===== src/rtl/irq_ctrl_pkg.sv =====
// Shared types and constants for the vectored interrupt controller.
// Optional feature macro: IRQ_ZSAVE_EN (Z flag save/restore around handlers).
package irq_pkg;

    typedef enum logic [1:0] {
        IDLE    = 2'd0,
        ENTER   = 2'd1,
        SERVICE = 2'd2
    } irq_state_e;

    localparam logic [5:0] OP_RETI          = 6'b001111;
    localparam logic [9:0] VEC_BASE_DEFAULT = 10'h3F0;

    // Width of a line index; a single line still needs one bit.
    function automatic int unsigned idx_width(input int unsigned n);
        return (n > 1) ? $clog2(n) : 1;
    endfunction

endpackage


===== src/rtl/irq_ctrl_if.sv =====
// CPU-side signal bundle of the interrupt controller.
// master = datapath/control unit side, slave = irq_ctrl side.
interface irq_ctrl_if #(
    parameter int unsigned N_IRQ = 4,
    parameter int unsigned PC_W  = 10
);
    logic [N_IRQ-1:0] irq;
    logic             mask_we;
    logic [N_IRQ-1:0] mask_in;
    logic [5:0]       opcode;
    logic [PC_W-1:0]  pc_next;
    logic             z_in;
    logic             s_irq;
    logic [PC_W-1:0]  pc_irq;
    logic [N_IRQ-1:0] irq_ack;
    logic             in_service;
    logic             z_restore;
    logic             z_out;

    modport master (
        output irq, mask_we, mask_in, opcode, pc_next, z_in,
        input  s_irq, pc_irq, irq_ack, in_service, z_restore, z_out
    );

    modport slave (
        input  irq, mask_we, mask_in, opcode, pc_next, z_in,
        output s_irq, pc_irq, irq_ack, in_service, z_restore, z_out
    );
endinterface


===== src/rtl/irq_ctrl_prio_enc.sv =====
// Lowest-index-first priority encoder over the enabled pending lines.
module prio_enc #(
    parameter int unsigned N     = 4,
    parameter int unsigned IDX_W = 2
) (
    input  logic [N-1:0]     req,
    output logic             valid,
    output logic [IDX_W-1:0] idx
);

    // First set bit scanning upward from line 0 wins.
    always_comb begin
        valid = 1'b0;
        idx   = '0;
        for (int unsigned i = 0; i < N; i++) begin
            if (req[i] && !valid) begin
                valid = 1'b1;
                idx   = IDX_W'(i);
            end
        end
    end

endmodule


===== src/rtl/irq_ctrl.sv =====
// Vectored interrupt controller: edge-latched requests, fixed priority,
// PC override to VEC_BASE+line, return PC (and optionally Z) restore on RETI.
// Optional feature macro: IRQ_ZSAVE_EN -- when undefined z_restore/z_out are 0.
module irq_ctrl
    import irq_pkg::*;
#(
    parameter int unsigned     N_IRQ    = 4,
    parameter int unsigned     PC_W     = 10,
    parameter logic [PC_W-1:0] VEC_BASE = PC_W'(VEC_BASE_DEFAULT)
) (
    input  logic       clk,
    input  logic       reset,
    irq_ctrl_if.slave  bus
);

    localparam int unsigned IDX_W = idx_width(N_IRQ);

    irq_state_e       state_q, state_d;
    logic [IDX_W-1:0] idx_q, idx_d;
    logic [N_IRQ-1:0] irq_prev_q;
    logic [N_IRQ-1:0] pending_q, pending_d;
    logic [N_IRQ-1:0] mask_q, mask_d;
    logic [PC_W-1:0]  ret_pc_q, ret_pc_d;

    logic [N_IRQ-1:0] req_en;
    logic             enc_valid;
    logic [IDX_W-1:0] enc_idx;

    logic             s_irq;
    logic [PC_W-1:0]  pc_irq;
    logic [N_IRQ-1:0] irq_ack;
    logic             in_service;
    logic             reti;

    assign req_en = pending_q & mask_q;

    prio_enc #(
        .N     (N_IRQ),
        .IDX_W (IDX_W)
    ) u_prio_enc (
        .req   (req_en),
        .valid (enc_valid),
        .idx   (enc_idx)
    );

    // Next-state and output decode from registered state plus opcode.
    always_comb begin
        state_d    = state_q;
        idx_d      = idx_q;
        s_irq      = 1'b0;
        pc_irq     = '0;
        irq_ack    = '0;
        in_service = 1'b0;
        reti       = 1'b0;
        case (state_q)
            IDLE: begin
                if (enc_valid) begin
                    idx_d   = enc_idx;
                    state_d = ENTER;
                end
            end
            ENTER: begin
                s_irq          = 1'b1;
                pc_irq         = VEC_BASE + PC_W'(idx_q);
                irq_ack[idx_q] = 1'b1;
                state_d        = SERVICE;
            end
            SERVICE: begin
                in_service = 1'b1;
                if (bus.opcode == OP_RETI) begin
                    reti    = 1'b1;
                    s_irq   = 1'b1;
                    pc_irq  = ret_pc_q;
                    state_d = IDLE;
                end
            end
            default: state_d = IDLE;
        endcase
    end

    // A new edge in the acknowledge cycle must survive the clear, so set is OR'd last.
    always_comb begin
        pending_d = (pending_q & ~irq_ack) | (bus.irq & ~irq_prev_q);
        mask_d    = bus.mask_we ? bus.mask_in : mask_q;
        ret_pc_d  = (state_q == ENTER) ? bus.pc_next : ret_pc_q;
    end

    // State, winning index, request tracking, mask and return PC registers.
    always_ff @(posedge clk or posedge reset) begin
        if (reset) begin
            state_q    <= IDLE;
            idx_q      <= '0;
            irq_prev_q <= '0;
            pending_q  <= '0;
            mask_q     <= '0;
            ret_pc_q   <= '0;
        end else begin
            state_q    <= state_d;
            idx_q      <= idx_d;
            irq_prev_q <= bus.irq;
            pending_q  <= pending_d;
            mask_q     <= mask_d;
            ret_pc_q   <= ret_pc_d;
        end
    end

`ifdef IRQ_ZSAVE_EN
    logic z_sav_q, z_sav_d;

    assign z_sav_d = (state_q == ENTER) ? bus.z_in : z_sav_q;

    // Z snapshot taken in the entry cycle, held until the next entry.
    always_ff @(posedge clk or posedge reset) begin
        if (reset) begin
            z_sav_q <= 1'b0;
        end else begin
            z_sav_q <= z_sav_d;
        end
    end

    assign bus.z_restore = reti;
    assign bus.z_out     = reti & z_sav_q;
`else
    logic unused_z_in;
    logic unused_reti;
    assign unused_z_in   = bus.z_in;
    assign unused_reti   = reti;
    assign bus.z_restore = 1'b0;
    assign bus.z_out     = 1'b0;
`endif

    assign bus.s_irq      = s_irq;
    assign bus.pc_irq     = pc_irq;
    assign bus.irq_ack    = irq_ack;
    assign bus.in_service = in_service;

endmodule

===== src/flat_wrapper.sv =====
// flat-port wrapper written by rule: the top's interface ports become plain ports
module irq_ctrl_flat import irq_pkg::*;
#(
    parameter int unsigned     N_IRQ    = 4,
    parameter int unsigned     PC_W     = 10,
    parameter logic [PC_W-1:0] VEC_BASE = PC_W'(VEC_BASE_DEFAULT)
)
  (clk, reset, bus_irq, bus_mask_we, bus_mask_in, bus_opcode, bus_pc_next, bus_z_in, bus_s_irq, bus_pc_irq, bus_irq_ack, bus_in_service, bus_z_restore, bus_z_out);
  irq_ctrl_if #(.N_IRQ(N_IRQ), .PC_W(PC_W)) bus_i ();
  input  logic clk;
  input  logic reset;
  input wire logic [$bits(bus_i.irq)-1:0] bus_irq;
  input wire logic [$bits(bus_i.mask_we)-1:0] bus_mask_we;
  input wire logic [$bits(bus_i.mask_in)-1:0] bus_mask_in;
  input wire logic [$bits(bus_i.opcode)-1:0] bus_opcode;
  input wire logic [$bits(bus_i.pc_next)-1:0] bus_pc_next;
  input wire logic [$bits(bus_i.z_in)-1:0] bus_z_in;
  output wire logic [$bits(bus_i.s_irq)-1:0] bus_s_irq;
  output wire logic [$bits(bus_i.pc_irq)-1:0] bus_pc_irq;
  output wire logic [$bits(bus_i.irq_ack)-1:0] bus_irq_ack;
  output wire logic [$bits(bus_i.in_service)-1:0] bus_in_service;
  output wire logic [$bits(bus_i.z_restore)-1:0] bus_z_restore;
  output wire logic [$bits(bus_i.z_out)-1:0] bus_z_out;
  assign bus_i.irq = bus_irq;
  assign bus_i.mask_we = bus_mask_we;
  assign bus_i.mask_in = bus_mask_in;
  assign bus_i.opcode = bus_opcode;
  assign bus_i.pc_next = bus_pc_next;
  assign bus_i.z_in = bus_z_in;
  assign bus_s_irq = bus_i.s_irq;
  assign bus_pc_irq = bus_i.pc_irq;
  assign bus_irq_ack = bus_i.irq_ack;
  assign bus_in_service = bus_i.in_service;
  assign bus_z_restore = bus_i.z_restore;
  assign bus_z_out = bus_i.z_out;
  irq_ctrl #(.N_IRQ(N_IRQ), .PC_W(PC_W), .VEC_BASE(VEC_BASE)) u_core (.clk(clk), .reset(reset), .bus(bus_i));
endmodule

===== config.mk =====
export PLATFORM = ihp-sg13g2
export DESIGN_NAME = irq_ctrl_flat
export DESIGN_NICKNAME = d
export VERILOG_FILES = /design/src/rtl/irq_ctrl_pkg.sv /design/src/rtl/irq_ctrl_if.sv /design/src/rtl/irq_ctrl_prio_enc.sv /design/src/rtl/irq_ctrl.sv /design/src/flat_wrapper.sv
export SDC_FILE = /design/constraint.sdc
export NUM_CORES = 1
export LEC_CHECK = 0
export ABC_CLOCK_PERIOD_IN_PS = 2550
export BUFFER_PORTS_ARGS = -buffer_cell sg13g2_buf_1
export CAP_MARGIN = 10
export CORE_MARGIN = 17
export CORE_UTILIZATION = 48
export CTS_BUF_LIST = sg13g2_buf_4
export DETAILED_ROUTE_END_ITERATION = 10
export PLACE_DENSITY = 0.78
export SLEW_MARGIN = 15
export SYNTH_ARGS = -nofsm -noshare
export SYNTH_HDL_FRONTEND = slang
export SYNTH_SLANG_ARGS = --single-unit

===== constraint.sdc =====
create_clock -name clk -period 2.55 [get_ports clk]
set_input_delay 0.1275 -clock clk [delete_from_list [all_inputs] [get_ports clk]]
set_output_delay 0.1275 -clock clk [all_outputs]
set_load 0.005 [all_outputs]

===== ihp-sg13g2_excerpts/config.mk =====
# From ihp-sg13g2/config.mk (excerpt)
# The design's config.mk overrides what is set with ?=.
export DONT_USE_CELLS += \
sg13g2_lgcp_1 \
sg13g2_sighold \
sg13g2_slgcp_1 \
sg13g2_dfrbp_2
export CORE_MARGIN ?= 17.5
export PLACE_DENSITY ?= 0.65
export MIN_ROUTING_LAYER    ?= Metal2
export MAX_ROUTING_LAYER    ?= Metal5

===== ihp-sg13g2_excerpts/tech.lef =====
# From ihp-sg13g2/lef/sg13g2_tech.lef (excerpt)
LAYER Metal1
  TYPE ROUTING ;
  DIRECTION HORIZONTAL ;
  PITCH 0.42 ;
  WIDTH 0.16 ;
END Metal1
LAYER Metal2
  TYPE ROUTING ;
  DIRECTION VERTICAL ;
  PITCH 0.48 ;
  WIDTH 0.20 ;
END Metal2
LAYER Metal3
  TYPE ROUTING ;
  DIRECTION HORIZONTAL ;
  PITCH 0.42 ;
  WIDTH 0.20 ;
END Metal3
LAYER Metal4
  TYPE ROUTING ;
  DIRECTION VERTICAL ;
  PITCH 0.48 ;
  WIDTH 0.20 ;
END Metal4
LAYER Metal5
  TYPE ROUTING ;
  DIRECTION HORIZONTAL ;
  PITCH 0.42 ;
  WIDTH 0.20 ;
END Metal5
# From ihp-sg13g2/lef/sg13g2_stdcell.lef (excerpt)
SITE CoreSite
  CLASS CORE ;
  SIZE 0.48 BY 3.78 ;
END CoreSite

===== ihp-sg13g2_excerpts/setRC.tcl =====
# From ihp-sg13g2/setRC.tcl (excerpt)
# kohm/um and pF/um, for estimates until the routed wires are extracted.
set_layer_rc -layer Metal2 -resistance 2.53519E-03 -capacitance 1.69121E-04
set_layer_rc -layer Metal3 -resistance 1.54329E-03 -capacitance 1.82832E-04
set_layer_rc -layer Metal4 -resistance 6.31424E-04 -capacitance 1.66454E-04
set_layer_rc -layer Metal5 -resistance 6.84051E-04 -capacitance 8.57431E-05
set_wire_rc -signal -resistance 2.07259E-03 -capacitance 1.73072E-04
set_wire_rc -clock -resistance 2.48603E-03 -capacitance 1.44812E-04

===== ihp-sg13g2_excerpts/cells.lib =====
/* Excerpt of the cell library that the flow read, with its values unchanged. Cells: for some kinds
   of gate, the type with the most total area after synthesis (run 1). It also covers part of the
   worst setup path after synthesis (run 1). Delay tables are given for some arcs of that path, cut
   to the rows and columns near its slews and loads. Of an arc's conditions, only those that set its
   delay on the path are kept. Other cells, attributes and tables are omitted. */
/* ihp-sg13g2/lib/sg13g2_stdcell_typ_1p20V_25C.lib */
library (sg13g2_stdcell_typ_1p20V_25C) {
  delay_model : table_lookup;
  capacitive_load_unit (1,pf);
  leakage_power_unit : "1pW";
  time_unit : "1ns";
  voltage_unit : "1V";
  input_threshold_pct_fall : 50;
  input_threshold_pct_rise : 50;
  nom_temperature : 25;
  nom_voltage : 1.2;
  output_threshold_pct_fall : 50;
  output_threshold_pct_rise : 50;
  slew_lower_threshold_pct_fall : 20;
  slew_lower_threshold_pct_rise : 20;
  slew_upper_threshold_pct_fall : 80;
  slew_upper_threshold_pct_rise : 80;
  operating_conditions (sg13g2_stdcell_typ_1p20V_25C) {
    process : 1;
    temperature : 25;
    voltage : 1.2;
  }
  lu_table_template (TIMING_DELAY_7x7ds1) {
    variable_1 : input_net_transition;
    variable_2 : total_output_net_capacitance;
  }
  cell (sg13g2_a21o_1) {
    area : 12.7008;
    cell_leakage_power : 158.296;
    pin (X) {
      direction : "output";
      function : "((A1*A2)+B1)";
      max_capacitance : 0.3;
      timing () {
        related_pin : "A2";
        timing_sense : positive_unate;
        timing_type : combinational;
        when : "!B1";
        cell_rise (TIMING_DELAY_7x7ds1) {
          index_1 ("0.0186, 0.0966");
          index_2 ("0.001, 0.0234");
          values ( \
            "0.0846909, 0.155278", \
            "0.117911, 0.188922" \
          );
        }
      }
    }
    pin (A1) {
      direction : "input";
      capacitance : 0.00271758;
    }
    pin (A2) {
      direction : "input";
      capacitance : 0.00280734;
    }
    pin (B1) {
      direction : "input";
      capacitance : 0.00263163;
    }
  }
  cell (sg13g2_buf_8) {
    area : 23.5872;
    pin (X) {
      direction : "output";
      function : "A";
      max_capacitance : 2.4;
      timing () {
        related_pin : "A";
        timing_sense : positive_unate;
        timing_type : combinational;
        cell_rise (TIMING_DELAY_7x7ds1) {
          index_1 ("0.0966, 0.174");
          index_2 ("0.001, 0.1872");
          values ( \
            "0.0936785, 0.167695", \
            "0.118276, 0.194256" \
          );
        }
      }
    }
    pin (A) {
      direction : "input";
      capacitance : 0.00856578;
    }
  }
  cell (sg13g2_dfrbpq_1) {
    area : 48.9888;
    cell_leakage_power : 510.516;
    pin (Q) {
      direction : "output";
      function : "IQ";
      max_capacitance : 0.3;
      timing () {
        related_pin : "CLK";
        timing_sense : non_unate;
        timing_type : rising_edge;
        cell_fall (TIMING_DELAY_7x7ds1) {
          index_1 ("0.0186, 0.0966");
          index_2 ("0.001, 0.0234, 0.039");
          values ( \
            "0.154285, 0.209118, 0.243731", \
            "0.191894, 0.246853, 0.281603" \
          );
        }
      }
    }
    pin (CLK) {
      direction : "input";
      capacitance : 0.00276968;
    }
    pin (D) {
      direction : "input";
      capacitance : 0.00141962;
    }
    pin (RESET_B) {
      direction : "input";
      capacitance : 0.00508666;
    }
    ff (IQ,IQN) {
      clear : "RESET_B'";
      clocked_on : "CLK";
      next_state : "D";
    }
  }
  cell (sg13g2_mux2_1) {
    area : 18.144;
    cell_leakage_power : 246.339;
    pin (X) {
      direction : "output";
      function : "(!S*A0)+(S*A1)";
      max_capacitance : 0.3;
    }
    pin (A0) {
      direction : "input";
      capacitance : 0.00278055;
    }
    pin (A1) {
      direction : "input";
      capacitance : 0.00288461;
    }
    pin (S) {
      direction : "input";
      capacitance : 0.00505031;
    }
  }
  cell (sg13g2_nand2b_2) {
    area : 14.5152;
    pin (Y) {
      direction : "output";
      function : "!(!A_N*B)";
      max_capacitance : 0.6;
      timing () {
        related_pin : "A_N";
        timing_sense : positive_unate;
        timing_type : combinational;
        cell_fall (TIMING_DELAY_7x7ds1) {
          index_1 ("0.0186, 0.0966");
          index_2 ("0.001, 0.0468");
          values ( \
            "0.0842136, 0.188233", \
            "0.122387, 0.226631" \
          );
        }
      }
    }
    pin (A_N) {
      direction : "input";
      capacitance : 0.00219968;
    }
    pin (B) {
      direction : "input";
      capacitance : 0.00561566;
    }
  }
  cell (sg13g2_nor4_2) {
    area : 21.7728;
    pin (Y) {
      direction : "output";
      function : "!(A+B+C+D)";
      max_capacitance : 0.6;
      timing () {
        related_pin : "A";
        timing_sense : negative_unate;
        timing_type : combinational;
        cell_rise (TIMING_DELAY_7x7ds1) {
          index_1 ("0.0186, 0.0966");
          index_2 ("0.001, 0.0468");
          values ( \
            "0.111204, 0.386114", \
            "0.13666, 0.41212" \
          );
        }
      }
    }
    pin (A) {
      direction : "input";
      capacitance : 0.00575888;
    }
    pin (B) {
      direction : "input";
      capacitance : 0.00571716;
    }
    pin (C) {
      direction : "input";
      capacitance : 0.00567206;
    }
    pin (D) {
      direction : "input";
      capacitance : 0.00553397;
    }
  }
  cell (sg13g2_o21ai_1) {
    area : 9.072;
    cell_leakage_power : 126.64;
    pin (Y) {
      direction : "output";
      function : "!((A1+A2)*B1)";
      max_capacitance : 0.3;
    }
    pin (A1) {
      direction : "input";
      capacitance : 0.00337155;
    }
    pin (A2) {
      direction : "input";
      capacitance : 0.0033406;
    }
    pin (B1) {
      direction : "input";
      capacitance : 0.00320963;
    }
  }
}

# Word level (Yosys, flattened, before mapping)
# Index checks and enable logic that the tools add are counted.
# word_totals
word_cells	48
regBits	26
output_inout_bits	18
in_bits	28
# classes
bitwise_logic	6
n_reduce_logical	10
magnitude_cmp	2
add_sub_neg	1
n_eq_ne	5
muxes	18
# op_table
cell	n
10-bit one-hot mux with 2 select lines	1
4-bit bitwise AND	3
10-bit two-way mux	1
1-bit two-way mux	8
2-bit two-way mux	4
4-bit inverter	2
5-bit by 3-bit adder with 6-bit output (first input constant)	1
6-bit by 4-bit equality test with 1-bit output (second input constant)	1
2-bit one-hot mux with 3 select lines	1
1-bit logical AND	4
4-bit two-way mux	1
2-bit by 1-bit != test with 1-bit output (second input constant)	2
4-bit OR	1
2-bit AND reduction	2
1-bit zero test	3
2-bit by 3-bit < comparator with 1-bit output (second input constant)	1
1-bit demux with 2-bit select	1
2-bit by 1-bit equality test with 1-bit output (second input constant)	1
2-bit equality test (second input constant)	1
2-bit by 1-bit >= comparator with 1-bit output (second input constant)	1
2-bit zero test	1
1-bit one-hot mux with 2 select lines	1

# Logic depth before layout (Yosys ltp)
# Gate-level depths: netlist (run 1).
# logic_depth
word_depth	13
mapped_depth	4
depth_no_buf	3

# Cells and area by module
# From an unflattened synthesis (run 1), not the netlist that was laid out.
# hier_totals
hier_cells	100
hier_area_um2	2106.5
# modules_own_cells
mod	area_each_um2	cells_per_inst	seq_area_each_um2	instances
irq_ctrl	2044.8	94	1273.7	1
prio_enc	61.7	6	0.0	1

# Worst setup path before layout (run 1)
# Ideal clock, no wire load.
# synth_path
path_type	reg-to-output
start	register u_core.state_q[0]
end	output port bus_pc_irq[0]
path_stages_with_launch	5
t_required_ps	2423
t_arrival_ps	735
slack_ps	1688
n_path_buf	1
path_cell_list	dfrbpq_1 -> nand2b_2 -> nor4_2 -> buf_8 -> a21o_1
# synth_between
elab_chain_len	2
word_cells_on_any_way	3
classes_between	eq/ne: 2; mux: 1
# synth_rtl
item	line	text
start: declaration	irq_ctrl.sv:18	irq_state_e state_q, state_d;
start signal: assignment	irq_ctrl.sv:98	state_q <= state_d;
2-bit equality test / 2-bit by 1-bit equality test with 1-bit output (equally long branches)	n/a	
10-bit one-hot mux with 2 select lines *	irq_ctrl.sv:55	case (state_q)
end: declaration	flat_wrapper.sv:19	output wire logic [$bits(bus_i.pc_irq)-1:0] bus_pc_irq;
# Every way passes the cells marked *; elsewhere a longest branch is shown, timed or not.

# Worst setup path in the final report (run 1)
# Same ends and word-level chain as after synthesis.

# Cells and area after synthesis (run 1), for the excerpt's cell types
# synth_cells_by_type
lib_cell	n	area_um2
dfrbpq_1	26	1273.7
mux2_1	14	254.0
a21o_1	8	101.6
o21ai_1	10	90.7
buf_8	1	23.6
nor4_2	1	21.8
nand2b_2	1	14.5
other types (15)	44	361.0
total	105	2140.9

# Cell delays on the worst setup path before layout (run 1)
# Ideal clock, no wire load.
# synth_path_start
path_type	reg-to-output
launch_clk_at_ns	0.0000
# synth_path_arcs
lib_cell	pins	edges	in_slew_ns	output_load_pF	arc_delay_ns	out_arrival_ns
dfrbpq_1	CLK to Q	rise to fall	0.0000	0.0181	0.1872	0.1872
nand2b_2	A_N to Y	fall to fall	0.0636	0.0119	0.1311	0.3183
nor4_2	A to Y	fall to rise	0.0600	0.0116	0.1882	0.5064
buf_8	A to X	rise to rise	0.1598	0.0275	0.1245	0.6310
a21o_1	A2 to X	rise to rise	0.0336	0.0050	0.1037	0.7347
# synth_path_end
t_arrival_ns	0.7347
t_required_ns	2.4225
slack_ns	1.6878

==> results of run 1 <==
## metal layers
metal	vias up	track usage (%)
Metal1	474	-
Metal2	359	15.5
Metal3	4	8.63
Metal4	0	0
Metal5	-	0
## layout make-up
cell class / instances / area (um^2) / area share, %
inverter: 8 / 43.5 / 1.73
tie: 2 / 14.5 / 0.575
sequential: 26 / 1270 / 50.5
clock buffer: 5 / 72.6 / 2.88
timing repair buffer: 48 / 348 / 13.8
multi-input combinational: 65 / 760 / 30.1
clock inverter: 2 / 10.9 / 0.431
## synthesized netlist by cell type, types with 2 or more instances
| library cell | n | share of area, % |
|---|---|---|
| a21o_1 | 8 | 4.7 |
| buf_2 | 2 | 0.85 |
| nand3b_1 | 2 | 1.2 |
| buf_1 | 2 | 0.68 |
| mux2_1 | 14 | 12 |
| or2_2 | 2 | 1.0 |
| and2_1 | 4 | 1.7 |
| nand2b_1 | 3 | 1.3 |
| nor2_1 | 7 | 2.4 |
| a22oi_1 | 3 | 1.5 |
| nand2_1 | 4 | 1.4 |
| inv_1 | 8 | 2.0 |
| nor3_1 | 2 | 0.85 |
| o21ai_1 | 10 | 4.2 |
| dfrbpq_1 | 26 | 59 |
| a21oi_1 | 2 | 0.85 |
## worst register-to-register path: cells and delay by family, from the launching register on
kind                   cells  stage delay (ps)
AND/OR/NAND/NOR            1              260
flip-flops                 1              250
multiplexers               1              200
buffers and inverters      1              230
## sequential cells by signal (all words and copies together), names as in the netlist
register	count
u_core.state_q	2
u_core.pending_q	4
u_core.idx_q	2
u_core.irq_prev_q	4
u_core.ret_pc_q	10
u_core.mask_q	4
## power breakdown
| group | internal (uW) | total [uW] | switching (uW) |
|---|---|---|---|
| clock network | 74.8 | 158 | 83.4 |
| logic | 172 | 312 | 140 |
| registers | 741 | 807 | 66.8 |
| total | 988 | 1280 | 290 |
## stage by stage
stage / util, % / cell area, um^2 / setup WS (ps)
after detailed placement: 57.3 / 2440 / 1400
after floorplan: - / 2150 / 1690
after CTS: 59.3 / 2520 / 1180
final: 59.3 / 2520 / 1200
after global placement: 57.3 / 2440 / 1450
after global routing: 59.3 / 2520 / 1070
## cell families after synthesis
kind of cell	Yosys count
and+or+nand+nor	28
DFF	26
AOI/OAI and AO/OA	23
muxes	14
buffers and inverters	13
other	1
## how the worst max path moves through the flow
stage	from	end	slack [ps]
after floorplan	u_core.state_q[0]	bus_pc_irq[0]	1690
after global placement	u_core.state_q[0]	bus_pc_irq[0]	1450
after detailed placement	u_core.state_q[0]	bus_pc_irq[0]	1400
after CTS	u_core.state_q[0]	bus_pc_irq[0]	1180
after global routing	u_core.state_q[0]	bus_pc_irq[0]	1070
final	u_core.state_q[0]	bus_pc_irq[0]	1200
==> flow_summary.json, run 1 <==
{
  "wl_metal3_um": 1700,
  "cts_setup_buffers": 0,
  "synth_cell_types": 22,
  "timing.hold.ws_ps": 20.8,
  "wl_metal2_um": 2210,
  "dpl.hpwl_um": 3310,
  "diodes": 0,
  "start_util_pct": 50.3,
  "finalHoldViolCount": 0,
  "tightest_slew_ps": 223,
  "drc": 0,
  "clock_sinks": 26,
  "cp-end-kind": "output pin",
  "fmax_ghz": 0.739,
  "place_congestion": 0.509,
  "yosys_warnings": 1,
  "synth_xor_area_share_pct": 0,
  "finalCritPeriodShare_pct": 53.1,
  "core_area_um2": 4260,
  "firstDrtPassIters": 4,
  "leakage_uw": 0.119,
  "yosys.area_share.simple_pct": 12.3,
  "grt_overflow": 0,
  "drive_above_1_share_pct": 5.77,
  "outcome": "completed",
  "path_buf_inv": 2,
  "synthFlopType": "dfrbpq_1",
  "holdPathEnd": "u_core.irq_prev_q[2]",
  "tns_ps": 0,
  "cp.depth": 5,
  "nets": 184,
  "vias": 837,
  "arrival_ps": 1230,
  "wl_metal4_um": 13,
  "reg2reg_depth": 3,
  "ys_ff_latch": 26,
  "final_common_cell": "buf_1",
  "rsz0062_at_grt": "no",
  "track_usage_pct": 5.81,
  "period_minus_slack_ps": 1350,
  "drv_fanout": 0,
  "grt_antenna_before_repair": 0,
  "ant_nets": 0,
  "power.total_uw": 1280,
  "holdBufCountCts": 0,
  "placedCellCount": 149,
  "wl_um": 3920,
  "power_density_nw_per_um2": 506,
  "insertion_delay_ps": 190,
  "rows": 17,
  "crit_required_ps": 2420,
  "setup_viol": 0,
  "h-tree-depth": 2,
  "postSynthCellCount": 105,
  "final_max_slew_viol_count": 0,
  "cap_violations": 0,
  "final-instance-count-excl-fill": 156,
  "min_path_cells": 1,
  "muxShareOfSynthArea_pct": 11.9,
  "dr.first_iter.drc_count": 44,
  "hold_class": "input pin to register",
  "numCtsBuffers": 5,
  "synth_compound_area_share_pct": 11.4,
  "relSlewSlack_pct": 91.1,
  "synth_comb_area_leader": "simple AND/OR/NAND/NOR gates",
  "die-width_um": 101,
  "path_common_cell": "buf_1",
  "clock_skew_ps": 4.10,
  "nFillCells": 238,
  "root_buffer": "buf_4",
  "grt_first_pass_wirelength_um": 6230,
  "highest-signal-layer": "Metal4",
  "cts_tree": "done",
  "r2r-start": "u_core.state_q[0]",
  "crit_family": "simple AND/OR/NAND/NOR gates",
  "cp_slowest_stage_delay_ps": 240,
  "grt_max_degree": 9,
  "io_buffer_count": 42,
  "syn_area_per_cell_um2": 20.4,
  "syn-cell-area_um2": 2140,
  "synthToLayoutAreaGrowth_pct": 17.9,
  "via_per_inst": 5.37,
  "cts_buffer_depth": 2,
  "ir_drop_uv": 2720,
  "avgRoutedWirePerCell_um": 25.1,
  "cts-resized-gates": 0,
  "die_area_um2": 10200,
  "reg2reg_slack_ps": 1500,
  "crit_path_top_delay_cell": "dfrbpq_1",
  "layout_common_cells": "48 x buf_1, 26 x dfrbpq_1, 14 x mux2_1",
  "nWellTaps": 0,
  "die_y_um": 101,
  "critPathMaxFanout": 8,
  "hold_start": "bus_irq[2]",
  "first_global_vias": 946,
  "crit_chain": "nand2b_2, nor4_2, buf_1, a21o_1, buf_1",
  "crit_type": "register to output pin",
  "io_pins": 46,
  "reg2reg_to": "u_core.ret_pc_q[1]",
  "critPathLaunchType": "register",
  "path_clk_slew_ps": 50,
  "ys_seq_area_share_pct": 59.5
}
(Power assumes the default switching activity.)
==> run 2, diff against run 1 <==
--- a/config.mk
+++ b/config.mk
@@ -5,11 +5,11 @@
 export SDC_FILE = /design/constraint.sdc
 export NUM_CORES = 1
 export LEC_CHECK = 0
-export ABC_CLOCK_PERIOD_IN_PS = 2550
+export ABC_CLOCK_PERIOD_IN_PS = 1200
 export BUFFER_PORTS_ARGS = -buffer_cell sg13g2_buf_1
 export CAP_MARGIN = 10
 export CORE_MARGIN = 17
-export CORE_UTILIZATION = 48
+export CORE_UTILIZATION = 46
 export CTS_BUF_LIST = sg13g2_buf_4
 export DETAILED_ROUTE_END_ITERATION = 10
 export PLACE_DENSITY = 0.78
==> constraint.sdc (replaced) <==
create_clock -name clk -period 1.2 [get_ports clk]
set_input_delay 0.06 -clock clk [delete_from_list [all_inputs] [get_ports clk]]
set_output_delay 0.06 -clock clk [all_outputs]
set_load 0.005 [all_outputs]
==> flow_summary.json, run 2 (same netlist as run 1, synthesis figures left out) <==
{
  "synthToLayoutAreaGrowth_pct": 23.7,
  "reg2reg_slack_ps": 350,
  "diodes": 0,
  "min_path_cells": 2,
  "h-tree-depth": 2,
  "pre_cts_slack_ps": 135,
  "layout_common_cells": "50 x buf_1, 24 x dfrbpq_1, 14 x mux2_1",
  "hold_start": "bus_mask_in[1]",
  "tns_ps": 0,
  "hold_class": "input pin to register",
  "setup_viol": 0,
  "root_buffer": "buf_4",
  "clock_sinks": 26,
  "r2r-start": "u_core.state_q[0]",
  "start_util_pct": 49.2,
  "cap_violations": 0,
  "place_congestion": 0.507,
  "holdPathEnd": "u_core.mask_q[1]",
  "wl_um": 4050,
  "outcome": "completed",
  "tightest_slew_ps": 205,
  "ir_drop_uv": 7110,
  "firstDrtPassIters": 4,
  "regMostFlops": "u_core.ret_pc_q",
  "io_pins": 46,
  "nWellTaps": 0,
  "cp-end-kind": "output pin",
  "critPathMaxFanout": 8,
  "grt_first_pass_wirelength_um": 6670,
  "nets": 194,
  "reg2reg_to": "u_core.ret_pc_q[6]",
  "power_density_nw_per_um2": 1040,
  "rows": 17,
  "fmax_ghz": 0.899,
  "reg2reg_depth": 4,
  "dr.first_iter.drc_count": 65,
  "via_per_inst": 5.41,
  "relSlewSlack_pct": 91.8,
  "grt_overflow": 0,
  "nFillCells": 238,
  "grt_antenna_before_repair": 0,
  "drv_fanout": 0,
  "dpl.hpwl_um": 3280,
  "finalHoldViolCount": 0,
  "drive_above_1_share_pct": 9.04,
  "drc": 0,
  "cts_buffer_depth": 2,
  "vias": 898,
  "core_area_um2": 4350,
  "cts_tree": "done",
  "placed_cell_area_um2": 2450,
  "wl_metal4_um": 36,
  "clock_skew_ps": 4.12,
  "final_common_cell": "buf_1",
  "critPathLaunchType": "register",
  "track_usage_pct": 5.92,
  "grt_max_degree": 9,
  "ant_nets": 0,
  "crit_required_ps": 1140,
  "avgRoutedWirePerCell_um": 24.4,
  "crit_path_start": "u_core.state_q[0]",
  "die_area_um2": 10400,
  "insertion_delay_ps": 200,
  "finalCritPeriodShare_pct": 92.7,
  "die_y_um": 102,
  "crit_type": "register to output pin",
  "final_max_slew_viol_count": 0,
  "final_area_um2": 2650,
  "arrival_ps": 1050,
  "layout_setup_ws_ps": 88.1,
  "wl_metal3_um": 1800,
  "path_clk_slew_ps": 50,
  "leakage_uw": 0.118,
  "die-width_um": 102,
  "largest_reg_flops": 10,
  "io_buffer_count": 42,
  "period_minus_slack_ps": 1110,
  "numCtsBuffers": 5,
  "first_global_vias": 1015,
  "wl_metal2_um": 2220,
  "fin_util_pct": 60.9
}
[run 2: changes by cell type in the layout (fill, tap and decap cells not counted), sizes merged]
cell,delta
dlygate4sd3,+4
buf,+6
[run 2: critical path, stage by stage (launching register included)]
cell      delay (ps)
dfrbpq_2         210
nand2b_2         130
nor4_2           170
buf_4            160
a21o_1           110
buf_1             80
[run 2: how the worst max path moves through the flow]
stage | endpoint | slack (ps) | cells past startpoint
final | bus_pc_irq[7] | 90 | 5
after global routing | bus_pc_irq[7] | -2 | 5
after CTS | bus_s_irq | 30 | 5
after detailed placement | bus_pc_irq[7] | 140 | 5
after global placement | bus_pc_irq[0] | 210 | 5
after floorplan | u_core.ret_pc_q[0] | 390 | 3
[run 2: per-stage QoR]
step	total power (uW)	cells	hold slack, ps
after floorplan	2170	106	92.2
after global placement	2370	150	156
after detailed placement	2400	150	162
after CTS	2750	162	40.5
after global routing	2930	166	44.3
final	2760	166	46.9
[run 2: repair_timing]
action	4_1_cts	5_1_grt
hold endpoints to repair	4	0
setup buffers	1	4
hold buffers	4	0
setup endpoints to repair	8	10
pin swaps	1	1
gates resized for setup	0	4
[run 2: layer usage]
layer   part of all wire (%)  vias up  GRT usage (%)
Metal5                     0        -              0
Metal1                     -      494              -
Metal2                    55      394           15.4
Metal3                    44       10           9.15
Metal4                  0.89        0              0
[run 2: area by class of cell]
cell class | count | area [um^2] | area share, %
repair buffers | 58 | 470 | 17.7
flip-flops and latches | 26 | 1280 | 48.2
tie cells | 2 | 14.5 | 0.548
multi-input cells | 65 | 760 | 28.7
clock buffers | 5 | 72.6 | 2.74
inverters | 8 | 43.5 | 1.64
clock inverters | 2 | 10.9 | 0.411
[run 2: power by group]
group | switching (uW) | internal [uW]
Combinational | 307 | 400
Clock | 178 | 159
Sequential | 137 | 1580
